===== src/rtl/mips_pkg.sv =====
// Shared types for the MIPS MEM stage: FSM states, pipeline bundles and address helpers.
package mips_pkg;

  localparam int unsigned DATA_W = 32;
  localparam int unsigned REG_AW = 5;

  localparam logic [DATA_W-1:0] WORD_ALIGN_MASK = 32'hFFFF_FFFC;

  typedef enum logic [1:0] {
    IDLE,
    ACCESS,
    DONE
  } mem_state_t;

  typedef struct packed {
    logic [DATA_W-1:0] alu_result;
    logic [DATA_W-1:0] store_data;
    logic [REG_AW-1:0] write_reg;
    logic              mem_read;
    logic              mem_write;
    logic              mem_to_reg;
    logic              reg_write;
  } ex_mem_bundle_t;

  typedef struct packed {
    logic              valid;
    logic              reg_write;
    logic [REG_AW-1:0] rd;
    logic [DATA_W-1:0] data;
  } mem_wb_bundle_t;

  function automatic logic [DATA_W-1:0] word_addr(input logic [DATA_W-1:0] addr);
    return addr & WORD_ALIGN_MASK;
  endfunction

endpackage


===== src/rtl/mem_access_stage_if.sv =====
// Request/acknowledge data-memory port between the MEM stage (master) and data memory (slave).
interface mem_access_stage_if;
  import mips_pkg::*;

  logic              req;
  logic              we;
  logic [DATA_W-1:0] addr;
  logic [DATA_W-1:0] wdata;
  logic [DATA_W-1:0] rdata;
  logic              ack;

  modport master (output req, output we, output addr, output wdata, input rdata, input ack);
  modport slave  (input req, input we, input addr, input wdata, output rdata, output ack);

endinterface


===== src/rtl/dmem_req_fsm.sv =====
// Data-memory request sequencer: IDLE/ACCESS/DONE FSM, ack-wait counter and sticky error flag.
module dmem_req_fsm
  import mips_pkg::*;
#(
  parameter int unsigned MAX_WAIT = 15
) (
  input  logic       clk,
  input  logic       reset,
  input  logic       start,
  input  logic       trap,
  input  logic       ack,
  output mem_state_t state,
  output logic       req,
  output logic       hold,
  output logic       done_ack,
  output logic       done_timeout,
  output logic       err
);

  localparam int unsigned CntW = $clog2(MAX_WAIT + 1);

  mem_state_t      state_q, state_d;
  logic [CntW-1:0] cnt_q, cnt_d;
  logic            err_q, err_d;

  always_comb begin
    state_d      = state_q;
    cnt_d        = cnt_q;
    err_d        = err_q;
    req          = 1'b0;
    hold         = 1'b0;
    done_ack     = 1'b0;
    done_timeout = 1'b0;
    unique case (state_q)
      IDLE, DONE: begin
        state_d = IDLE;
        cnt_d   = '0;
        if (start) begin
          if (trap) begin
            state_d = DONE;
            err_d   = 1'b1;
          end else begin
            state_d = ACCESS;
          end
        end
      end
      ACCESS: begin
        req = 1'b1;
        if (ack) begin
          done_ack = 1'b1;
          state_d  = DONE;
        end else if (cnt_q == CntW'(MAX_WAIT - 1)) begin
          // This would be the MAX_WAIT-th unanswered cycle: give up.
          done_timeout = 1'b1;
          err_d        = 1'b1;
          state_d      = DONE;
        end else begin
          hold  = 1'b1;
          cnt_d = cnt_q + CntW'(1);
        end
      end
      default: state_d = IDLE;
    endcase
  end

  always_ff @(posedge clk or negedge reset) begin
    if (!reset) begin
      state_q <= IDLE;
      cnt_q   <= '0;
      err_q   <= 1'b0;
    end else begin
      state_q <= state_d;
      cnt_q   <= cnt_d;
      err_q   <= err_d;
    end
  end

  assign state = state_q;
  assign err   = err_q;

endmodule


===== src/rtl/mem_access_stage.sv =====
// MIPS MEM stage: registers the execute bundle, resolves branches, runs loads/stores, emits writeback.
// Define MEM_MISALIGN_TRAP_EN to trap misaligned accesses instead of masking the low address bits.
module mem_access_stage
  import mips_pkg::*;
#(
  parameter int unsigned MAX_WAIT = 15
) (
  input  logic                clk,
  input  logic                reset,
  input  logic                in_valid,
  input  logic [DATA_W-1:0]   alu_result,
  input  logic [DATA_W-1:0]   store_data,
  input  logic [DATA_W-1:0]   branch_target,
  input  logic                zero,
  input  logic                ctrl_branch,
  input  logic                ctrl_mem_read,
  input  logic                ctrl_mem_write,
  input  logic                ctrl_mem_to_reg,
  input  logic                ctrl_reg_write,
  input  logic [REG_AW-1:0]   write_reg,
  output logic                stall,
  output logic                pc_src,
  output logic [DATA_W-1:0]   pc_target,
  mem_access_stage_if.master  dmem,
  output logic                dmem_err,
  output logic                wb_valid,
  output logic                wb_reg_write,
  output logic [REG_AW-1:0]   wb_reg,
  output logic [DATA_W-1:0]   wb_data
);

  mem_state_t     state;
  logic           accept, mem_op, trap, taken;
  logic           fsm_req, fsm_hold, done_ack, done_timeout;
  ex_mem_bundle_t ex_d, ex_q;
  mem_wb_bundle_t wb_d, wb_q;
  logic           pc_src_q;
  logic [DATA_W-1:0] pc_target_q;

  // ACCESS owns the stage; the bundle upstream re-presents meanwhile is the one already captured.
  assign accept = in_valid && (state != ACCESS);
  assign mem_op = (ctrl_mem_read || ctrl_mem_write) && !ctrl_branch;
  assign taken  = accept && ctrl_branch && zero;

`ifdef MEM_MISALIGN_TRAP_EN
  assign trap = mem_op && (alu_result[1:0] != 2'b00);
`else
  assign trap = 1'b0;
`endif

  dmem_req_fsm #(
    .MAX_WAIT(MAX_WAIT)
  ) u_dmem_req_fsm (
    .clk         (clk),
    .reset       (reset),
    .start       (accept && mem_op),
    .trap        (trap),
    .ack         (dmem.ack),
    .state       (state),
    .req         (fsm_req),
    .hold        (fsm_hold),
    .done_ack    (done_ack),
    .done_timeout(done_timeout),
    .err         (dmem_err)
  );

  assign stall = (accept && mem_op) || fsm_hold;

  always_comb begin
    ex_d            = ex_q;
    ex_d.alu_result = alu_result;
    ex_d.store_data = store_data;
    ex_d.write_reg  = write_reg;
    ex_d.mem_read   = ctrl_mem_read && !ctrl_branch;
    ex_d.mem_write  = ctrl_mem_write && !ctrl_branch;
    ex_d.mem_to_reg = ctrl_mem_to_reg;
    ex_d.reg_write  = ctrl_reg_write && !ctrl_branch;
  end

  always_comb begin
    wb_d = '0;
    if (done_ack || done_timeout) begin
      wb_d.valid     = 1'b1;
      wb_d.rd        = ex_q.write_reg;
      wb_d.reg_write = done_ack && ex_q.mem_read && ex_q.reg_write;
      wb_d.data      = (done_ack && ex_q.mem_to_reg) ? dmem.rdata : ex_q.alu_result;
    end else if (accept && (!mem_op || trap)) begin
      wb_d.valid     = 1'b1;
      wb_d.rd        = write_reg;
      wb_d.reg_write = ctrl_reg_write && !ctrl_branch && !trap;
      wb_d.data      = alu_result;
    end
  end

  always_ff @(posedge clk or negedge reset) begin
    if (!reset) begin
      ex_q        <= '0;
      wb_q        <= '0;
      pc_src_q    <= 1'b0;
      pc_target_q <= '0;
    end else begin
      if (accept) begin
        ex_q <= ex_d;
      end
      wb_q     <= wb_d;
      pc_src_q <= taken;
      if (taken) begin
        pc_target_q <= branch_target;
      end
    end
  end

  assign dmem.req   = fsm_req;
  assign dmem.we    = fsm_req && ex_q.mem_write;
  assign dmem.addr  = fsm_req ? word_addr(ex_q.alu_result) : '0;
  assign dmem.wdata = fsm_req ? ex_q.store_data : '0;

  assign pc_src       = pc_src_q;
  assign pc_target    = pc_target_q;
  assign wb_valid     = wb_q.valid;
  assign wb_reg_write = wb_q.reg_write;
  assign wb_reg       = wb_q.rd;
  assign wb_data      = wb_q.data;

endmodule

===== src/flat_wrapper.sv =====
// flat-port wrapper written by rule: the top's interface ports become plain ports
module mem_access_stage_flat import mips_pkg::*;
#(
  parameter int unsigned MAX_WAIT = 15
)
  (clk, reset, in_valid, alu_result, store_data, branch_target, zero, ctrl_branch, ctrl_mem_read, ctrl_mem_write, ctrl_mem_to_reg, ctrl_reg_write, write_reg, stall, pc_src, pc_target, dmem_err, wb_valid, wb_reg_write, wb_reg, wb_data, dmem_req, dmem_we, dmem_addr, dmem_wdata, dmem_rdata, dmem_ack);
  mem_access_stage_if dmem_i ();
  input  logic clk;
  input  logic reset;
  input  logic in_valid;
  input  logic [DATA_W-1:0] alu_result;
  input  logic [DATA_W-1:0] store_data;
  input  logic [DATA_W-1:0] branch_target;
  input  logic zero;
  input  logic ctrl_branch;
  input  logic ctrl_mem_read;
  input  logic ctrl_mem_write;
  input  logic ctrl_mem_to_reg;
  input  logic ctrl_reg_write;
  input  logic [REG_AW-1:0] write_reg;
  output logic stall;
  output logic pc_src;
  output logic [DATA_W-1:0] pc_target;
  output logic dmem_err;
  output logic wb_valid;
  output logic wb_reg_write;
  output logic [REG_AW-1:0] wb_reg;
  output logic [DATA_W-1:0] wb_data;
  output wire logic [$bits(dmem_i.req)-1:0] dmem_req;
  output wire logic [$bits(dmem_i.we)-1:0] dmem_we;
  output wire logic [$bits(dmem_i.addr)-1:0] dmem_addr;
  output wire logic [$bits(dmem_i.wdata)-1:0] dmem_wdata;
  input wire logic [$bits(dmem_i.rdata)-1:0] dmem_rdata;
  input wire logic [$bits(dmem_i.ack)-1:0] dmem_ack;
  assign dmem_req = dmem_i.req;
  assign dmem_we = dmem_i.we;
  assign dmem_addr = dmem_i.addr;
  assign dmem_wdata = dmem_i.wdata;
  assign dmem_i.rdata = dmem_rdata;
  assign dmem_i.ack = dmem_ack;
  mem_access_stage #(.MAX_WAIT(MAX_WAIT)) u_core (.clk(clk), .reset(reset), .in_valid(in_valid), .alu_result(alu_result), .store_data(store_data), .branch_target(branch_target), .zero(zero), .ctrl_branch(ctrl_branch), .ctrl_mem_read(ctrl_mem_read), .ctrl_mem_write(ctrl_mem_write), .ctrl_mem_to_reg(ctrl_mem_to_reg), .ctrl_reg_write(ctrl_reg_write), .write_reg(write_reg), .stall(stall), .pc_src(pc_src), .pc_target(pc_target), .dmem(dmem_i), .dmem_err(dmem_err), .wb_valid(wb_valid), .wb_reg_write(wb_reg_write), .wb_reg(wb_reg), .wb_data(wb_data));
endmodule

===== config.mk =====
export PLATFORM = asap7
export DESIGN_NAME = mem_access_stage_flat
export DESIGN_NICKNAME = d
export VERILOG_FILES = /design/src/rtl/mips_pkg.sv /design/src/rtl/mem_access_stage_if.sv /design/src/rtl/dmem_req_fsm.sv /design/src/rtl/mem_access_stage.sv /design/src/flat_wrapper.sv
export SDC_FILE = /design/constraint.sdc
export NUM_CORES = 1
export LEC_CHECK = 0
export BUFFER_PORTS_ARGS = -buffer_cell BUFx2_ASAP7_75t_R
export CAP_MARGIN = 40
export CORE_ASPECT_RATIO = 0.75
export CORE_MARGIN = 1.2
export CORE_UTILIZATION = 47
export CORNER = TC
export CTS_CLUSTER_SIZE = 16
export DETAILED_ROUTE_END_ITERATION = 8
export HOLD_SLACK_MARGIN = 12.0
export MAX_ROUTING_LAYER = M5
export PLACE_DENSITY = 0.9
export SETUP_SLACK_MARGIN = 10.0
export SYNTH_ARGS = -nofsm -noshare
export SYNTH_HDL_FRONTEND = slang
export SYNTH_SLANG_ARGS = --single-unit

===== constraint.sdc =====
# times in ps, capacitances in fF
create_clock -name clk -period 240 [get_ports clk]
set_clock_uncertainty 20 [all_clocks]
set_input_delay 24 -clock clk [delete_from_list [all_inputs] [get_ports clk]]
set_output_delay 24 -clock clk [all_outputs]
set_load 10 [all_outputs]

==> results_dict.tcl, run 1 <==
set metrics [dict create \
    status "did not finish" \
    dp.cells 1259 \
    design.portCount 283 \
    dpl.hpwl_um 2208 \
    async_flop_share 1.000 \
    clk_path_buf_depth 2 \
    synthCells 740 \
    ys_types 26 \
    num_rows 47 \
    synthTopCellsByCount "152 x DFFASRHQNx1, 133 x AO21x1, 117 x INVx1" \
    dp_slack_ps -30.00 \
    start_util 0.4831 \
    ys_ff_latch 152 \
    yosysSeqAreaShare 0.5439 \
    numCtsBuffers 17 \
    routabilityCongestion 0.6402 \
    syn-cell-area_sq_um 105.9 \
    lastStage "5_1_grt" \
    yosys_most_used_dff "DFFASRHQNx1" \
    cts_sinks 152 \
    endpoint_type "top-level output" \
    postGrtWorstEndpoint "dmem_wdata[27]" \
    clock-root-buffer "BUFx4" \
    yosys.area.top_type_share 0.5439 \
    yosysMostFrequentCell "DFFASRHQNx1" \
    postSynthAreaPerCell_sq_um 0.1432 \
    htreeDepth 4 \
    die_y_um 15.40 \
    synth_top_area_cell "DFFASRHQNx1" \
    numPortBuffers 280 \
    synthTopCellsByArea "DFFASRHQNx1 54%, AO21x1 11%, AND2x2 6.0%" \
    grt_max_degree 40 \
    fp.dieW_um 19.74 \
    synth_warnings 1 \
    tool.error "[ERROR DPL-0038] Utilization greater than 100%, impossible to legalize" \
]
## metrics by stage
stage                     TNS (ps)  instance area (sq um)
after floorplan             -693.5                  120.8
after global placement       -1926                  144.0
after detailed placement     -2693                  144.0
after CTS                   -11132                  184.8
## logic make-up after synthesis
logic type,after synthesis,synth area share
AOI/OAI and AO/OA,183,0.1654
DFF,152,0.5439
buffers and inverters,182,0.09703
xor gates and xnor gates,2,0.003028
and+or+nand+nor,219,0.1898
other,2,0.0008258
## repair_timing
item / in CTS
hold buffers: 271
hold endpoints to repair: 302
gates resized for setup: 297
endpoints found under the setup margin: 285
pin swaps: 8
gates cloned: 25
setup buffers: 25
==> run 2, diff against run 1 <==
--- a/config.mk
+++ b/config.mk
@@ -7,16 +7,11 @@
 export LEC_CHECK = 0
 export BUFFER_PORTS_ARGS = -buffer_cell BUFx2_ASAP7_75t_R
 export CAP_MARGIN = 40
-export CORE_ASPECT_RATIO = 0.75
 export CORE_MARGIN = 1.2
-export CORE_UTILIZATION = 47
+export CORE_UTILIZATION = 40
 export CORNER = TC
-export CTS_CLUSTER_SIZE = 16
 export DETAILED_ROUTE_END_ITERATION = 8
-export HOLD_SLACK_MARGIN = 12.0
-export MAX_ROUTING_LAYER = M5
-export PLACE_DENSITY = 0.9
-export SETUP_SLACK_MARGIN = 10.0
+export PLACE_DENSITY_LB_ADDON = 0.15
 export SYNTH_ARGS = -nofsm -noshare
 export SYNTH_HDL_FRONTEND = slang
 export SYNTH_SLANG_ARGS = --single-unit
==> constraint.sdc (replaced) <==
# times in ps, capacitances in fF
create_clock -name clk -period 310 [get_ports clk]
set_clock_uncertainty 20 [all_clocks]
set_input_delay 31 -clock clk [delete_from_list [all_inputs] [get_ports clk]]
set_output_delay 31 -clock clk [all_outputs]
set_load 10 [all_outputs]
==> run 2 against run 1 <==
Effect of this change: the flow now finishes, with violations (setup timing); synthesized cell count did not move; area after synthesis did not move.
==> results_dict.tcl, run 2 <==
set metrics [dict create \
    postSynthAreaPerCell_sq_um 0.1432 \
    grt_max_degree 49 \
    p_comb_frac 0.438 \
    fin_crit_ps 332.8 \
    grt_pass1_vias 9600 \
    async_flop_share 1.000 \
    syn-cell-area_sq_um 105.9 \
    dpl.hpwl_um 2022 \
    synth_warnings 1 \
    fin_area_sq_um 186.1 \
    rsz0062_at_grt "yes" \
    fp.dieW_um 18.67 \
    start_util 0.4105 \
    critPathLaunchType "flop" \
    insertion_delay_ps 83 \
    clock_power_share 0.265 \
    design.portCount 283 \
    placed_area_sq_um 134.5 \
    yosys.area.top_type_share 0.5439 \
    yosys_most_used_dff "DFFASRHQNx1" \
    setup_violations 65 \
    die_area_sq_um 348.7 \
    yosysMostFrequentCell "DFFASRHQNx1" \
    finalCritPeriodShare 1.074 \
    seqPwrFrac 0.297 \
    yosysSeqAreaShare 0.5439 \
    ys_ff_latch 152 \
    intPower_mw 1.224 \
    routed_wirelength_um 3514 \
    worstPathArrival_ps 282 \
    ant_nets 0 \
    numCtsBuffers 17 \
    relSlewSlack 0.4485 \
    final_cells 1783 \
    ys_types 26 \
    dr.pass1.iters 4 \
    numPortBuffers 280 \
    cts_tree "done" \
    n_antenna_cell 0 \
    crit_type "reg -> out" \
    p_leak_nw 158.9 \
    vias_per_cell 6.154 \
    cts_sinks 152 \
    setup.worst_path.end_class "primary output" \
    htreeDepth 4 \
    drcViolationCount 0 \
    clock-root-buffer "BUFx4" \
    final_max_slew_viol_count 0 \
    status "finished with violations" \
    grt_pass1_wl_um 4854 \
    cellPowerDensity_mw_per_mm2 10890 \
    clock.fmax_mhz 3004 \
    final_common_cell "BUFx2" \
    overflow 0 \
    die_y_um 18.67 \
    finalSetupTns_ps -1113 \
    switching_share 0.3960 \
    nets 1795 \
    worst_pin_slew_ps 176.5 \
    most-common-layout-cells "682 x BUFx2, 152 x DFFASRHQNx1, 152 x TIEHIx1, 133 x AO21x1, 115 x INVx1" \
    ir_drop_v 0.007162 \
    postLayoutCoreUtil 0.7212 \
    clkTransAtPathRegs_ps 18 \
    num_vias 10970 \
    synthCells 740 \
    drive_gt1_frac 0.5640 \
    core_sq_um 258.1 \
    synthTopCellsByArea "DFFASRHQNx1 54%, AO21x1 11%, AND2x2 6.0%" \
    hold_violations 0 \
    required_ps 259 \
    area_delta_synth_final_pct 75.70 \
    routedWlPerCell_um 1.971 \
    routabilityCongestion 0.5457 \
    regMostFlops "u_core.ex_q" \
    dp.cells 1255 \
    failed_checks "setup timing" \
    dp_slack_ps 3.520 \
    num_rows 59 \
    largest_reg_flops 73 \
    grt_usage 0.1091 \
    cap_violations 0 \
    crit_fanout 21 \
    setup_ws_ps -22.84 \
    hp-class "in -> reg" \
    fill_cells 1189 \
    drt_iter0_drc 280 \
    synth_top_area_cell "DFFASRHQNx1" \
    p_switching_mw 0.8027 \
    synthTopCellsByCount "152 x DFFASRHQNx1, 133 x AO21x1, 117 x INVx1" \
    clk_path_buf_depth 2 \
]
[run 2: cell counts after synthesis]
No cell type changed its count.
[run 2: area by class of cell]
type	instances	area (sq um)	area share
clock buffer	19	3.747	0.02013
clock inverter	13	1.808	0.009713
inverter	121	5.424	0.02914
multi-input combinational	404	39.53	0.2124
sequential	152	57.62	0.3096
tap	118	3.441	0.01849
tie	154	6.736	0.03619
timing repair buffer	802	67.83	0.3644
[run 2: through the flow]
stage          total power, mW  hold slack [ps]
5_1_grt                  2.083          -0.7344
2_1_floorplan            1.124           -10.16
6_report                 2.027            2.510
3_5_place_dp             1.272            30.65
3_3_place_gp             1.270            30.42
4_1_cts                  1.943           -51.41
[run 2: cell families after synthesis]
group	synth area share
AO/OA/AOI/OAI	0.1654
other	0.0008258
flip-flops	0.5439
AND/OR/NAND/NOR	0.1898
XOR/XNOR	0.003028
buffers and inverters	0.09703
[run 2: timing repair]
| item | CTS | global route |
|---|---|---|
| endpoints found under the setup margin | 65 | 79 |
| endpoints found under the hold margin | 183 | 145 |
| gates cloned | 5 | 2 |
| pin swaps | 5 | 9 |
| setup buffers | 15 | 7 |
| resized for setup | 169 | 83 |
| hold buffers | 262 | 206 |
[run 2: path summary, 6_finish.rpt]
kind,cells after the start,slack (ps),start,endpoint
worst max-delay path,5,-23,u_core.u_dmem_req_fsm.state[0],dmem_wdata[28]
worst max register to register,8,2,u_core.u_dmem_req_fsm.state[0],u_core.wb_data[4]
worst min register to register,1,35,u_core.u_dmem_req_fsm.err,u_core.u_dmem_req_fsm.err
min in group asynchronous,5,4,reset,u_core.wb_reg[1]
max in group asynchronous,5,185,reset,u_core.pc_target[6]
worst min-delay path,5,3,dmem_rdata[25],u_core.wb_data[25]
[run 2: worst max-delay path: stages, from the launching register on]
cell and delay, ps:
DFFASRHQNx1 68, INVx3 20, NAND2x2 28, BUFx12f 31
NOR2x1 17, BUFx6f 26
[run 2: power by group through the flow]
| stage | clock network (mW) | registers (mW) | logic, mW |
|---|---|---|---|
| floorplan | 0 | 0.607 | 0.517 |
| finish | 0.537 | 0.601 | 0.889 |
| global placement | 0 | 0.610 | 0.659 |
| CTS | 0.543 | 0.601 | 0.799 |
| global route | 0.559 | 0.605 | 0.920 |
| detailed placement | 0 | 0.611 | 0.661 |
[run 2: metal layers]
layer	wire length, um	global-route usage	up-vias
M1	-	-	4113
M4	442	0.03849	190
M3	1741	0.2140	916
M5	209	0.04693	0
M2	1120	0.2392	5753
M7	0	0	-
M6	0	0	0
No activity file was read; power rests on OpenSTA's default activity.
==> run 3, diff against run 2 <==
--- a/config.mk
+++ b/config.mk
@@ -12,6 +12,7 @@
 export CORNER = TC
 export DETAILED_ROUTE_END_ITERATION = 8
 export PLACE_DENSITY_LB_ADDON = 0.15
+export SKIP_CTS_REPAIR_TIMING = 1
 export SYNTH_ARGS = -nofsm -noshare
 export SYNTH_HDL_FRONTEND = slang
 export SYNTH_SLANG_ARGS = --single-unit
==> run 3 against run 2 <==
Effect of this change: the run ends with hold timing, setup timing unresolved; combinational power shrank 11%; worst hold slack worse by 39 ps; utilization is 7.4 points lower; sequential power about the same; cell area shrank 10%; critical path depth unchanged; non-clock buffer count is 219 lower; die area stayed put; flip-flop and latch count unchanged; global-route usage shrank 1.3 points; largest cell class is now registers.
==> results_dict.tcl, run 3 (synthesis gave the netlist of run 2 again) <==
set metrics [dict create \
    status "finished with violations" \
    failed_checks "hold timing, setup timing" \
    dp.cells 1255 \
    htreeDepth 4 \
    grt_pass1_vias 7920 \
    hp-class "in -> reg" \
    num_vias 9929 \
    drive_gt1_frac 0.4924 \
    clk_path_buf_depth 2 \
    cap_violations 0 \
    numCtsBuffers 17 \
    critPathLaunchType "flop" \
    dp_slack_ps 3.520 \
    crit_fanout 12 \
    cts_sinks 152 \
    hold_violations 115 \
    clkTransAtPathRegs_ps 17 \
    fin_crit_ps 337.1 \
    slowest_delay_ps 73 \
    p_leak_nw 135.0 \
    postLayoutCoreUtil 0.6473 \
    drcViolationCount 0 \
    largest_reg_flops 73 \
    dpl.hpwl_um 2022 \
    worst_pin_slew_ps 183.1 \
    final_max_slew_viol_count 0 \
    total_power_mw 1.931 \
    clock.fmax_mhz 2967 \
    start_util 0.4105 \
    num_rows 59 \
    routed_wirelength_um 3147 \
    relSlewSlack 0.4280 \
    drt_iter0_drc 276 \
    grt_usage 0.09561 \
    setup_violations 65 \
    clock-root-buffer "BUFx4" \
    rsz0062_at_grt "yes" \
    core_sq_um 258.1 \
    hold_ws_ps -36.28 \
    grt_max_degree 62 \
    setup_ws_ps -27.08 \
    n_antenna_cell 0 \
    crit_type "reg -> out" \
    die_area_sq_um 348.7 \
    dr.pass1.iters 4 \
    regMostFlops "u_core.ex_q" \
    area_delta_synth_final_pct 57.68 \
    required_ps 259 \
    fp.dieW_um 18.67 \
    die_y_um 18.67 \
    numPortBuffers 280 \
    grt_pass1_wl_um 4210 \
    ir_drop_v 0.006332 \
    overflow 0 \
    most-common-layout-cells "475 x BUFx2, 152 x DFFASRHQNx1, 152 x TIEHIx1, 133 x AO21x1, 116 x INVx1" \
    routedWlPerCell_um 2.012 \
    routabilityCongestion 0.5457 \
    design.portCount 283 \
    nets 1576 \
    ant_nets 0 \
    worstPathArrival_ps 286 \
    cp_slowest_cell "DFFASRHQNx1" \
    insertion_delay_ps 84 \
    worstPathCellList "INVx3 > BUFx3 > BUFx12f > AND3x1 > BUFx6f" \
    setup.worst_path.end_class "primary output" \
    final_common_cell "BUFx2" \
    finalCritPeriodShare 1.087 \
    critical_path_buf_inv_count 4 \
    final_cells 1564 \
    cellPowerDensity_mw_per_mm2 11560 \
    cp_top_family "buffers and inverters" \
    vias_per_cell 6.348 \
    cts_tree "done" \
]
-- run 3: final timing paths --
check | to | slack, ps | startpoint | cells past startpoint
setup / recovery | dmem_addr[26] | -27 | u_core.u_dmem_req_fsm.state[0] | 5
hold / removal | u_core.ex_q[2] | -36 | ctrl_mem_write | 4
setup reg to reg | u_core.wb_data[30] | 4 | u_core.u_dmem_req_fsm.state[0] | 7
hold reg to reg | u_core.u_dmem_req_fsm.err | 35 | u_core.u_dmem_req_fsm.err | 1
max in group asynchronous | u_core.pc_target[6] | 182 | reset | 5
min in group asynchronous | u_core.wb_reg[2] | 5 | reset | 5
-- run 3: tightest hold or removal path: cells and delay by family --
family	cells	cell delay [ps]
buffers and inverters	2	24
AO/OA/AOI/OAI	1	8
AND/OR/NAND/NOR	1	18
-- run 3: per-stage QoR --
| stage | area [sq um] | TNS (ps) |
|---|---|---|
| final | 167.0 | -1327 |
| after global routing | 167.0 | -2018 |
| after CTS | 140.0 | -3191 |
| after detailed placement | 134.5 | 0 |
| after global placement | 134.5 | 0 |
| after floorplan | 112.6 | 0 |
-- run 3: layer usage --
layer | GRT usage | wire (um) | part of all wire
M2 | 0.2227 | 1071 | 0.34
M6 | 0 | 0 | 0
M5 | 0.04925 | 208 | 0.066
M3 | 0.1688 | 1481 | 0.47
M4 | 0.03647 | 386 | 0.12
M7 | 0 | 0 | 0
-- run 3: power breakdown --
| group | switching, mW | internal, mW |
|---|---|---|
| Combinational | 0.474 | 0.321 |
| Clock | 0.259 | 0.276 |
| Sequential | 0.0402 | 0.560 |
-- run 3: final cells by class --
type | count | area (sq um)
fillers | 1403 | 91.02
flip-flops and latches | 152 | 57.62
repair buffers | 583 | 49.64
multi-input cells | 404 | 38.65
tie cells | 154 | 6.736
inverters | 121 | 5.395
clock buffers | 19 | 3.747
well taps | 118 | 3.441
clock inverters | 13 | 1.808
==> run 4, diff against run 3 <==
--- a/config.mk
+++ b/config.mk
@@ -13,6 +13,7 @@
 export DETAILED_ROUTE_END_ITERATION = 8
 export PLACE_DENSITY_LB_ADDON = 0.15
 export SKIP_CTS_REPAIR_TIMING = 1
+export SLEW_MARGIN = 20
 export SYNTH_ARGS = -nofsm -noshare
 export SYNTH_HDL_FRONTEND = slang
 export SYNTH_SLANG_ARGS = --single-unit
==> constraint.sdc (replaced) <==
# times in ps, capacitances in fF
create_clock -name clk -period 415 [get_ports clk]
set_clock_uncertainty 20 [all_clocks]
set_input_delay 41.5 -clock clk [delete_from_list [all_inputs] [get_ports clk]]
set_output_delay 41.5 -clock clk [all_outputs]
set_load 10 [all_outputs]
==> run 4 against run 3 <==
Effect of this change: the flow finishes with violations (hold timing); power fell by 27%; global-route usage is 0.11 points lower; cell count shrank 2.0%; cell area fell by 5.2%; die area stayed put; routed wire length decreased by 5.2%; non-clock buffer count fell by 32; via count fell by 4.3%; sequential power fell by 25%; setup slack better by 35 ps; critical path type unchanged.
==> results_dict.tcl, run 4 (synthesis gave the netlist of run 2 again) <==
set metrics [dict create \
    ir_drop_v 0.005190 \
    die_y_um 18.67 \
    required_ps 354 \
    grt_usage 0.09454 \
    failed_checks "hold timing" \
    setup_violations 0 \
    clock.fmax_mhz 2459 \
    worstPathCellList "INVx4 > BUFx5 > AND3x1 > BUFx2" \
    r2r_slack_ps 63 \
    crit_type "reg -> out" \
    r2r_cells 7 \
    drcViolationCount 0 \
    setup_ws_ps 8.412 \
    holdPathStages 2 \
    grt_max_degree 65 \
    routedWlPerCell_um 1.947 \
    overflow 0 \
    routed_wirelength_um 2983 \
    routabilityCongestion 0.5506 \
    critPathLaunchType "flop" \
    htreeDepth 4 \
    worst_pin_slew_ps 146.9 \
    cts_tree "done" \
    dp.cells 1243 \
    final_cells 1532 \
    clkTransAtPathRegs_ps 19 \
    rsz0062_at_grt "no" \
    start_util 0.4105 \
    final_common_cell "BUFx2" \
    fp.dieW_um 18.67 \
    vias_per_cell 6.202 \
    dpl.hpwl_um 1939 \
    setup.worst_path.end_class "primary output" \
    drt_iter0_drc 229 \
    core_sq_um 258.1 \
    dp_slack_ps 71.96 \
    finalSetupTns_ps 0 \
    most-common-layout-cells "535 x BUFx2, 152 x DFFASRHQNx1, 152 x TIEHIx1, 133 x AO21x1, 117 x INVx1" \
    cellPowerDensity_mw_per_mm2 8914 \
    numCtsBuffers 17 \
    grt_pass1_wl_um 4163 \
    cap_violations 0 \
    nets 1544 \
    cts_sinks 152 \
    die_area_sq_um 348.7 \
    fin_crit_ps 406.6 \
    finalCritPeriodShare 0.9797 \
    regMostFlops "u_core.ex_q" \
    p_leak_nw 112.6 \
    postLayoutCoreUtil 0.6136 \
    n_antenna_cell 0 \
    ant_nets 0 \
    cp_slowest_cell "DFFASRHQNx1" \
    hold_path_startpoint "alu_result[14]" \
    regToRegEndpoint "u_core.wb_reg[3]" \
    numPortBuffers 280 \
    insertion_delay_ps 85 \
    final_max_slew_viol_count 0 \
    hp-class "in -> reg" \
    largest_reg_flops 73 \
    status "finished with violations" \
    relSlewSlack 0.5411 \
    clock-root-buffer "BUFx4" \
    r2r-start "u_core.u_dmem_req_fsm.state[0]" \
    crit_fanout 49 \
    slowest_delay_ps 75 \
    worstPathArrival_ps 345 \
    num_vias 9502 \
    design.portCount 283 \
    hold_violations 43 \
    holdPathEnd "u_core.wb_data[14]" \
    fill_cells 1471 \
    drive_gt1_frac 0.4760 \
    hold_ws_ps -40.53 \
    clk_path_buf_depth 2 \
    grt_pass1_vias 7786 \
    dr.pass1.iters 4 \
    num_rows 59 \
    area_delta_synth_final_pct 49.48 \
]
-- run 4: cell types whose count changed in the layout (fill, tap and decap cells not counted), sizes merged --
cell and change:
BUF -31, CKINVDC +3, INV -4
-- run 4: layer usage --
metal / share of wire / routed length [um] / global-route usage
M3: 0.47 / 1396 / 0.1676
M4: 0.11 / 316 / 0.03579
M6: 0 / 0 / 0
M5: 0.072 / 215 / 0.05007
M7: 0 / 0 / 0
M2: 0.35 / 1055 / 0.2187
-- run 4: layout make-up --
class	instances	area [sq um]	share of cell area
flip-flops and latches	152	57.62	0.3639
repair buffers	551	40.96	0.2586
multi-input cells	404	38.01	0.2400
tie cells	154	6.736	0.04254
inverters	121	5.395	0.03407
clock buffers	20	3.849	0.02431
well taps	118	3.441	0.02173
clock inverters	12	2.347	0.01482
-- run 4: per-stage QoR --
step                      instance area, sq um  total power, mW
after detailed placement                 133.1           0.9445
after global routing                     158.4            1.456
final                                    158.4            1.412
after floorplan                          112.6           0.8395
after CTS                                139.3            1.345
after global placement                   133.1           0.9432
-- run 4: worst max-delay path by stage --
stage,startpoint,end,slack (ps),cells past startpoint
2_1_floorplan,u_core.u_dmem_req_fsm.state[1],dmem_addr[21],112,5
3_3_place_gp,u_core.u_dmem_req_fsm.state[0],u_core.wb_data[18],76,6
3_5_place_dp,u_core.u_dmem_req_fsm.state[0],u_core.wb_reg[0],72,6
4_1_cts,u_core.u_dmem_req_fsm.state[0],stall,-5,4
5_1_grt,u_core.u_dmem_req_fsm.state[0],dmem_addr[5],2,4
6_report,u_core.u_dmem_req_fsm.state[0],dmem_addr[8],8,4
-- run 4: where the power goes --
part | total (mW) | internal, mW | switching, mW
sequential | 0.449 | 0.419 | 0.0300
combinational | 0.561 | 0.214 | 0.346
clock | 0.402 | 0.210 | 0.193
total | 1.41 | 0.843 | 0.569
-- run 4: worst max-delay path: cells and delay by family (launching register included) --
kind	cells	cell delay [ps]
buffers and inverters	3	115
flip-flops	1	75
AND/OR/NAND/NOR	1	37
